==> src/rtl/dense1_ctrl.sv <==
// dense1_ctrl: frame sequencer for the dense1 serializer (load pulse, beat count, ack wait, one queued request).
// Optional watchdog built only when DENSE1_CTRL_WATCHDOG_EN is defined; otherwise err_timeout is tied to 0.
module dense1_ctrl #(
   parameter int N_OUT       = 120,
   parameter int CNT_W       = 7,
   parameter int FCNT_W      = 16,
   parameter int TIMEOUT_CYC = 512
) (
   input  logic              clk,
   input  logic              rst,
   input  logic              start,
   output logic              ser_ena,
   input  logic              ser_frame_start,
   input  logic              ser_valid,
   input  logic              ser_frame_end,
   input  logic              ds_ack,
   output logic              busy,
   output logic              pending,
   output logic              done,
   output logic [CNT_W-1:0]  beat_cnt,
   output logic [FCNT_W-1:0] frame_cnt,
   output logic              err_len,
   output logic              err_overrun,
   output logic              err_timeout
);

   typedef enum logic [2:0] {S_IDLE, S_LOAD, S_STREAM, S_DRAIN, S_DONE} state_e;

   localparam logic [CNT_W-1:0] CNT_MAX = {CNT_W{1'b1}};
   localparam logic [CNT_W-1:0] N_OUT_C = CNT_W'(N_OUT);

   state_e              state_q, state_d;
   logic                pending_q, pending_d;
   logic [CNT_W-1:0]    beat_cnt_q, beat_cnt_d;
   logic [FCNT_W-1:0]   frame_cnt_q;
   logic                ser_ena_q, busy_q, done_q;
   logic                err_len_q, err_overrun_q;
   logic                len_bad, overrun;

   // The serializer's frame_start strobe is informational only.
   logic unused_frame_start;
   assign unused_frame_start = ser_frame_start;

`ifdef DENSE1_CTRL_WATCHDOG_EN
   localparam int             WD_W     = $clog2(TIMEOUT_CYC);
   localparam logic [WD_W-1:0] WD_LIMIT = WD_W'(TIMEOUT_CYC - 1);
   logic [WD_W-1:0] wd_cnt_q, wd_cnt_d;
   logic            wd_active, timeout, err_timeout_q;
`else
   logic unused_timeout_cfg;
   assign unused_timeout_cfg = ^TIMEOUT_CYC;
`endif

   always_comb begin
      // NOTE: every signal assigned here gets a default first, so no path can infer a latch.
      state_d    = state_q;
      pending_d  = pending_q;
      beat_cnt_d = beat_cnt_q;
      len_bad    = 1'b0;
      overrun    = 1'b0;
      case (state_q)
         S_IDLE:   if (start) state_d = S_LOAD;
         S_LOAD:   state_d = S_STREAM;
         S_STREAM: begin
            if ((ser_valid || ser_frame_end) && beat_cnt_q != CNT_MAX)
               beat_cnt_d = beat_cnt_q + 1'b1;
            // The frame_end beat is already folded into beat_cnt_d; an ack in the same cycle skips DRAIN.
            if (ser_frame_end) begin
               len_bad = (beat_cnt_d != N_OUT_C);
               state_d = ds_ack ? S_DONE : S_DRAIN;
            end
         end
         S_DRAIN:  if (ds_ack) state_d = S_DONE;
         S_DONE: begin
            pending_d = 1'b0;
            state_d   = (pending_q || start) ? S_LOAD : S_IDLE;
         end
         default:  state_d = S_IDLE;
      endcase

      // A start in DONE with nothing queued is consumed directly by the DONE->LOAD decision above.
      if (start && state_q != S_IDLE) begin
         if (pending_q)
            overrun = 1'b1;
         else if (state_q != S_DONE)
            pending_d = 1'b1;
      end

`ifdef DENSE1_CTRL_WATCHDOG_EN
      wd_active = (state_q == S_STREAM) || (state_q == S_DRAIN);
      timeout   = 1'b0;
      wd_cnt_d  = wd_cnt_q + 1'b1;
      if (wd_active && !ser_valid && !ds_ack && state_d == state_q && wd_cnt_q == WD_LIMIT) begin
         timeout   = 1'b1;
         state_d   = S_IDLE;
         pending_d = 1'b0;
      end
      if (!wd_active || ser_valid || ds_ack || state_d != state_q)
         wd_cnt_d = '0;
`endif

      if (state_d == S_LOAD)
         beat_cnt_d = '0;
   end

   always_ff @(posedge clk or posedge rst) begin
      if (rst) begin
         state_q       <= S_IDLE;
         pending_q     <= 1'b0;
         beat_cnt_q    <= '0;
         frame_cnt_q   <= '0;
         ser_ena_q     <= 1'b0;
         busy_q        <= 1'b0;
         done_q        <= 1'b0;
         err_len_q     <= 1'b0;
         err_overrun_q <= 1'b0;
`ifdef DENSE1_CTRL_WATCHDOG_EN
         wd_cnt_q      <= '0;
         err_timeout_q <= 1'b0;
`endif
      end else begin
         // NOTE: state registers use non-blocking assignment so every flop samples pre-edge values.
         state_q       <= state_d;
         pending_q     <= pending_d;
         beat_cnt_q    <= beat_cnt_d;
         ser_ena_q     <= (state_d == S_LOAD);
         busy_q        <= (state_d != S_IDLE);
         done_q        <= (state_d == S_DONE);
         if (state_d == S_DONE)
            frame_cnt_q <= frame_cnt_q + 1'b1;
         err_len_q     <= err_len_q | len_bad;
         err_overrun_q <= err_overrun_q | overrun;
`ifdef DENSE1_CTRL_WATCHDOG_EN
         wd_cnt_q      <= wd_cnt_d;
         err_timeout_q <= err_timeout_q | timeout;
`endif
      end
   end

   assign ser_ena     = ser_ena_q;
   assign busy        = busy_q;
   assign pending     = pending_q;
   assign done        = done_q;
   assign beat_cnt    = beat_cnt_q;
   assign frame_cnt   = frame_cnt_q;
   assign err_len     = err_len_q;
   assign err_overrun = err_overrun_q;
`ifdef DENSE1_CTRL_WATCHDOG_EN
   assign err_timeout = err_timeout_q;
`else
   assign err_timeout = 1'b0;
`endif

endmodule
==> config.mk <==
export PLATFORM = asap7
export DESIGN_NAME = dense1_ctrl
export DESIGN_NICKNAME = d
export VERILOG_FILES = /design/src/rtl/dense1_ctrl.sv
export SDC_FILE = /design/constraint.sdc
export NUM_CORES = 1
export LEC_CHECK = 0
export ABC_AREA = 1
export BUFFER_PORTS_ARGS = -buffer_cell BUFx2_ASAP7_75t_R
export CORE_UTILIZATION = 55
export CORNER = BC
export CTS_CLUSTER_DIAMETER = 10
export DETAILED_ROUTE_END_ITERATION = 6
export GPL_TIMING_DRIVEN = 0
export PLACE_DENSITY = 0.8
export SKIP_LAST_GASP = 1
export SLEW_MARGIN = 20
export SYNTH_ARGS = -nofsm -noshare
export SYNTH_HDL_FRONTEND = slang
export SYNTH_SLANG_ARGS = --single-unit
export TNS_END_PERCENT = 10
==> constraint.sdc <==
# times in ps, capacitances in fF
create_clock -name clk -period 230 [get_ports clk]
set_clock_uncertainty 10 [all_clocks]
set_input_delay 69 -clock clk [delete_from_list [all_inputs] [get_ports clk]]
set_output_delay 69 -clock clk [all_outputs]
set_load 2 [all_outputs]
# Word-level counts from Yosys, hierarchy flattened
# Cells that the tools add are included.
# classes
n_eq_ne,9
addsub,2
reduce_logical,8
bitwise,2
n_mux,18
# op_table
operator,n
7-bit 2-to-1 mux,4
16-bit by 1-bit adder with 16-bit output (second input constant),1
3-bit case mux with 5 select lines,1
7-bit != test (second input constant),2
3-bit 2-to-1 mux,4
1-bit 2-to-1 mux,9
7-bit by 1-bit adder with 7-bit output (second input constant),1
3-bit by 1-bit == test with 1-bit output (second input constant),2
3-bit by 2-bit == test with 1-bit output (second input constant),2
3-bit == test (second input constant),2
3-bit nonzero test,2
3-bit zero test,1
3-bit != test (second input constant),1
1-bit logical AND,2
1-bit logical OR,2
1-bit bitwise OR,2
2-bit nonzero test,1
# totals
wordCells,48
out_inout_bits,30
input_bits,7
reg_bits,32

# Longest topological paths before layout
# Gate-level depths: netlist (run 1).
# logic_depth
depth_word,8
ltp_mapped,9
mapped_depth_nobuf,9

# Least setup slack after synthesis (run 1)
# OpenSTA, ideal clock, no wires.
# synth_path
path_type,input-to-reg
from,in ser_frame_end
to,"reg err_len_q, in the netlist err_len"
setup_slack_ps,21.6
cell_stages,8
required_time_ps,204.8
n_path_buf,0
t_arrival_ps,183.2
setup_ps,15.2
cell_sequence,NOR2x1 -> INVx1 -> OAI21x1 -> XOR2x2 -> NOR2x1 -> NAND2x1 -> OAI21x1 -> NAND2x1
# synth_between
elab_chain_len,8
# synth_lines
item,line,source
"start, declared",15,"input logic ser_frame_end,"
1-bit logical OR,65,if ((ser_valid || ser_frame_end) && beat_cnt_q != CNT_MAX)
1-bit logical AND,65,
7-bit 2-to-1 mux,65,
7-bit 2-to-1 mux,61,case (state_q)
7-bit != test,69,len_bad = (beat_cnt_d != N_OUT_C);
1-bit 2-to-1 mux *,68,if (ser_frame_end) begin
1-bit 2-to-1 mux *,61,
1-bit bitwise OR *,131,err_len_q <= err_len_q | len_bad;
"end signal, assigned",131,
"end, declared",37,"logic err_len_q, err_overrun_q;"
# Mark *: on every way between the ends. The rest lies on a longest branch, timed or not. The select of a mux whose other input is x is not followed.
# A chain may end at the register's enable or synchronous reset.

# Worst setup path after layout (run 1)
# layout_path
from,"reg frame_cnt_q[11], in the netlist frame_cnt[11]"
to,out frame_cnt[11]
# layout_rtl
item,line,source
"start, declared",35,logic [FCNT_W-1:0] frame_cnt_q;
"start signal, assigned",130,frame_cnt_q <= frame_cnt_q + 1'b1;
"end, declared",21,"output logic [FCNT_W-1:0] frame_cnt,"
# No word-level cell between the ends.

==> impl_metrics.py, run 1 <==
metrics = {
    "run_status": {
        "status": "completed",
    },
    "global_route": {
        "grt_busiest_layer": "M3",
        "grt_max_degree": 32,
        "m4_usage_pct": 3.46,
        "grt_usage_pct": 6.66,
        "grt.overflow.total": 0,
        "grt_pass1_vias": 1641,
        "use_m3_pct": 13.6,
        "m2_usage_pct": 13.6,
        "grt_pass1_wl_um": 674,
    },
    "synthesis": {
        "synthCells": 192,
        "yosys_warnings": 1,
        "synth_cell_types": 30,
        "ys_ff_latch": 31,
        "netlist_area_sq_um": 26.8,
        "synth.yosys.seq_area_share_pct": 43.9,
        "synthFlopType": "DFFASRHQNx1",
        "syn_area_per_cell_sq_um": 0.139,
        "async_reset_ff_share_pct": 100,
    },
    "routing": {
        "vias_per_cell": 5.54,
        "drtIter0Drc": 19,
        "vias": 1741,
        "m4_length_um": 37,
        "wl_per_cell_um": 1.28,
        "wl_m2_um": 153,
        "ant_nets": 0,
        "m3_length_um": 201,
        "first_pass_iters": 2,
        "routed_wl_um": 402,
        "drcViolationCount": 0,
    },
    "worst_setup_path": {
        "r2r_end": "err_len$_DFF_PP0_",
        "cp-end-kind": "output pin",
        "critPathKind": "reg2out",
        "crit_slowest_cell": "DFFASRHQNx1",
        "cp_data_required_time_ps": 151,
        "crit_chain": "INVx1, BUFx2",
        "rrSetupSlack_ps": 21,
        "path_max_fanout": 5,
        "rr_worst_depth": 8,
        "slowest_delay_ps": 60,
        "cp-start-kind": "flip-flop",
        "setup.worst_path.start": "frame_cnt[11]$_DFFE_PP0P_",
        "worst_ep_arrival_time_ps": 132,
        "r2r-start": "beat_cnt[0]$_DFFE_PP0P_",
    },
    "clock_tree": {
        "clock-sinks": 31,
        "cts_resized": 0,
        "path_clk_slew_ps": 23,
        "cts-root-buf": "BUFx2",
        "clk_latency_ps": 37,
        "clk_path_buf_depth": 2,
        "cts_made_buffers": 5,
        "cts_setup_buffers": 0,
        "cts_tree": "built",
        "htreeDepth": 2,
        "postCtsHoldBufs": 0,
    },
    "power_and_ir_drop": {
        "leakage_nw": 16.6,
        "total_power_uw": 756,
        "vdd_drop_max_mv": 4.22,
        "power_density_mw_per_mm2": 23000,
    },
    "timing": {
        "setup_viol": 0,
        "max_slew.worst_pin.slew_ps": 187,
        "relSlewSlack_pct": 41.7,
        "setup_slack_ps": 19.3,
        "fmax_ghz": 4.75,
        "hold_violations": 0,
        "fin_crit_sh_pct": 91.6,
        "rsz0062_at_grt": "false",
        "hold-worst-slack_ps": 27.5,
        "slew_violations": 0,
        "period_minus_slack_ps": 211,
    },
    "min_path": {
        "whs_path_depth": 1,
        "holdPathEnd": "err_len$_DFF_PP0_",
        "min_from": "err_len$_DFF_PP0_",
        "hp-class": "reg2reg",
    },
    "flow_run": {
        "cap_violations": 0,
    },
    "final_layout": {
        "finalNetCount": 270,
        "drive_above_1_share_pct": 30.7,
        "fin_cells": 314,
        "utilization_pct": 70.4,
        "final_cell_mix": "40 x INVx1, 40 x BUFx2, 31 x DFFASRHQNx1, 31 x TIEHIx1, 18 x NOR2x1",
        "num_antenna_cells": 0,
        "areaGrowthSynthToFinish_pct": 22.8,
    },
    "floorplan": {
        "die_h_um": 8.97,
        "coreArea_sq_um": 46.7,
        "ios": 37,
        "dieArea_sq_um": 80.5,
        "die_width_um": 8.97,
        "initial_utilization_pct": 57.3,
        "fp-row-count": 25,
    },
    "placement": {
        "hpwlAfterDp_um": 316,
        "gp_congestion": 0.509,
        "pre_cts_ws_ps": -11.0,
        "dpl.cell_count": 306,
        "port_buffers": 34,
    },
}
## worst max-delay path by stage
| stage | to | slack, ps | cells past startpoint |
|---|---|---|---|
| global placement | err_len$_DFF_PP0_ | -10 | 9 |
| detailed placement | err_len$_DFF_PP0_ | -11 | 9 |
| finish | frame_cnt[11] | 19 | 2 |
| CTS | frame_cnt[11] | 20 | 2 |
| floorplan | err_len$_DFF_PP0_ | 22 | 8 |
| global route | frame_cnt[11] | 15 | 2 |
## metal layers
layer  part of all wire (%)  vias to the layer above
M1                        -                      699
M2                       38                      954
M3                       50                       67
M4                      9.2                       21
M5                      2.5                        0
M6                        0                        0
M7                        0                        -
## cells by family (layout without fill, tap and decap cells)
| family | Yosys count | in the layout | share of synthesized area [%] |
|---|---|---|---|
| DFF | 31 | 31 | 43.9 |
| buffers and inverters | 45 | 87 | 7.74 |
| AOI/OAI and AO/OA | 40 | 40 | 16.7 |
| other | 2 | 32 | 0.327 |
| and+or+nand+nor | 59 | 59 | 22.2 |
| xor gates and xnor gates | 15 | 15 | 9.05 |
## sequential cells by signal, summed over array words and instances, names as in the netlist
signal and flops:
busy 1, ser_ena 1, frame_cnt 16, state_q 2, pending 1, err_len 1
err_overrun 1, beat_cnt 7, done 1
## power by group
part / switching [mW] / internal [mW] / leakage [nW]
Clock: 0.0719 / 0.0802 / 0.647
Combinational: 0.174 / 0.151 / 12.4
Sequential: 0.0449 / 0.233 / 3.49
Total: 0.291 / 0.465 / 16.6
## cell type report
class,count,area [sq um]
Inverter,44,2.00
Clock inverter,1,0.0729
Clock buffer,7,0.773
Timing Repair Buffer,34,2.48
Sequential cell,31,11.8
Fill cell,271,13.8
Tie cell,32,1.40
Tap cell,50,1.46
Multi-Input combinational cell,114,12.8
Buffer,1,0.0729
## per-stage QoR
step / area [sq um] / setup TNS [ps]
final: 32.8 / 0
after floorplan: 28.1 / 0
after detailed placement: 32.0 / -11.0
after CTS: 32.8 / 0
after global routing: 32.8 / 0
after global placement: 32.0 / -10.0
## critical path, delay by kind of cell (launching register included)
kind	cells	cell delay (ps)
flops	1	60
buf+inv	2	34
## cell usage after synthesis, types with 6 or more instances
| cell type | count | area, sq um |
|---|---|---|
| AND2x2 | 7 | 0.612 |
| AO21x1 | 10 | 0.875 |
| AOI21x1 | 6 | 0.700 |
| DFFASRHQNx1 | 31 | 11.8 |
| INVx1 | 40 | 1.75 |
| NAND2x1 | 15 | 1.31 |
| NOR2x1 | 18 | 1.57 |
| OAI21x1 | 12 | 1.40 |
| XOR2x2 | 14 | 2.25 |
Note: power is estimated with default switching activity, not from simulation.
==> run 2: changes to the inputs <==
--- a/config.mk
+++ b/config.mk
@@ -13,6 +13,7 @@
 export DETAILED_ROUTE_END_ITERATION = 6
 export GPL_TIMING_DRIVEN = 0
 export PLACE_DENSITY = 0.8
+export REMOVE_ABC_BUFFERS = 1
 export SKIP_LAST_GASP = 1
 export SLEW_MARGIN = 20
 export SYNTH_ARGS = -nofsm -noshare
==> run 2 against run 1 <==
  * Utilization shrank 0.16 points
  * Die area is the same
  * Non-clock buffer count shrank 1
  * Final cell count shrank 0.32%
  * Sequential share of layout area grew 0.080 points
  * Fmax grew 0.10%
  * Cell area shrank 0.22%
  * Worst setup slack gained 0.22 ps
  * Critical path type is now reg2reg
==> impl_metrics.py, run 2 (synthesis results as in run 1) <==
metrics = {
    "timing": {
        "period_minus_slack_ps": 210,
        "hold_violations": 0,
        "fmax_ghz": 4.75,
        "relSlewSlack_pct": 41.5,
        "tns_ps": 0,
        "fin_crit_sh_pct": 91.5,
        "slew_violations": 0,
        "max_slew.worst_pin.slew_ps": 187,
        "rsz0062_at_grt": "false",
        "setup_viol": 0,
    },
    "floorplan": {
        "dieArea_sq_um": 80.5,
        "ios": 37,
        "initial_utilization_pct": 57.3,
        "coreArea_sq_um": 46.7,
        "fp-row-count": 25,
        "die_h_um": 8.97,
        "die_width_um": 8.97,
    },
    "clock_tree": {
        "path_clk_slew_ps": 23,
        "postCtsHoldBufs": 0,
        "htreeDepth": 2,
        "clock-sinks": 31,
        "cts_tree": "built",
        "cts_setup_buffers": 0,
        "cts-root-buf": "BUFx2",
        "clk_path_buf_depth": 2,
        "cts_made_buffers": 5,
        "clk_latency_ps": 37,
        "cts_resized": 0,
    },
    "flow_run": {
        "cap_violations": 0,
    },
    "power_and_ir_drop": {
        "leakage_nw": 16.5,
        "power.internal_uw": 464,
        "power_density_mw_per_mm2": 23000,
        "switchingPower_uw": 289,
        "p_comb_share_pct": 42.9,
        "p_seq_share_pct": 36.9,
        "vdd_drop_max_mv": 5.44,
        "clkPwrFrac_pct": 20.2,
        "swShare_pct": 38.3,
    },
    "placement": {
        "hpwlAfterDp_um": 317,
        "gp_congestion": 0.527,
        "port_buffers": 34,
        "place_area_sq_um": 31.9,
        "dpl.cell_count": 305,
    },
    "final_layout": {
        "final_cell_mix": "40 x INVx1, 39 x BUFx2, 31 x DFFASRHQNx1, 31 x TIEHIx1, 18 x NOR2x1",
        "postLayoutCellArea_sq_um": 32.8,
        "areaGrowthSynthToFinish_pct": 22.5,
        "largest_reg_flops": 16,
        "num_antenna_cells": 0,
        "finalNetCount": 269,
        "drive_above_1_share_pct": 30.4,
        "fin_cells": 313,
        "final_common_cell": "INVx1",
    },
    "global_route": {
        "grt_max_degree": 32,
        "grt_pass1_wl_um": 677,
        "grt_usage_pct": 6.65,
        "grt_pass1_vias": 1656,
        "grt.overflow.total": 0,
    },
    "worst_setup_path": {
        "worst_ep_arrival_time_ps": 224,
        "path_max_fanout": 6,
        "crit_slowest_cell": "DFFASRHQNx1",
        "cp_data_required_time_ps": 244,
        "slowest_delay_ps": 55,
        "cp-end-kind": "flip-flop",
        "crit_chain": "NOR2x1, NAND2x2, OAI21x1, XOR2x2, NOR2x1, NAND2x1, OAI21x1, NAND2x1",
        "cp-start-kind": "flip-flop",
        "critPathKind": "reg2reg",
        "critPathBufInv": 0,
        "critPathTopFamily": "simple AND/OR/NAND/NOR gates",
    },
    "routing": {
        "drcViolationCount": 0,
        "drtIter0Drc": 20,
        "routed_wl_um": 394,
        "vias_per_cell": 5.52,
        "first_pass_iters": 3,
        "ant_nets": 0,
        "vias": 1729,
        "wl_per_cell_um": 1.26,
    },
    "min_path": {
        "hp-class": "reg2reg",
    },
    "run_status": {
        "status": "completed",
    },
}
-- run 2: path summary, 6_finish.rpt --
kind                                          from                 endpoint  slack (ps)  cells past startpoint
setup / recovery           beat_cnt[0]$_DFFE_PP0P_        err_len$_DFF_PP0_          20                      8
hold / removal                   err_len$_DFF_PP0_        err_len$_DFF_PP0_          29                      1
setup reg to reg           beat_cnt[0]$_DFFE_PP0P_        err_len$_DFF_PP0_          20                      8
hold reg to reg                  err_len$_DFF_PP0_        err_len$_DFF_PP0_          29                      1
max in group asynchronous                      rst     state_q[0]$_DFF_PP0_         114                      2
min in group asynchronous                      rst  beat_cnt[5]$_DFFE_PP0P_          66                      2
-- run 2: metrics by stage --
stage	hold slack [ps]	setup WS (ps)	utilization, %	power, mW
CTS	29.3	20.2	70.3	0.759
global route	30.6	13.3	70.3	0.782
detailed placement	28.9	-10.9	68.4	0.609
floorplan	25.9	21.6	-	0.539
global placement	28.6	-10.7	68.4	0.607
finish	28.7	19.6	70.3	0.753
-- run 2: per-layer routing --
metal	track usage, %	wire, um	up-vias
M2	12.7	140	935
M6	0	0	0
M5	2.42	15	0
M7	0	0	-
M1	-	-	697
M3	13.9	200	74
M4	3.46	37	23
-- run 2: final cells by class --
class,instances,area [sq um]
Tie cell,32,1.40
Timing Repair Buffer,34,2.48
Clock inverter,1,0.0729
Inverter,44,2.00
Fill cell,288,13.9
Tap cell,50,1.46
Multi-Input combinational cell,114,12.8
Sequential cell,31,11.8
Clock buffer,7,0.773
-- run 2: power by group through the flow --
stage               Clock, mW  Sequential, mW  Combinational, mW
finish                  0.152           0.278              0.323
global route            0.160           0.282              0.340
CTS                     0.154           0.278              0.326
detailed placement          0           0.284              0.325
global placement            0           0.283              0.323
floorplan                   0           0.279              0.260
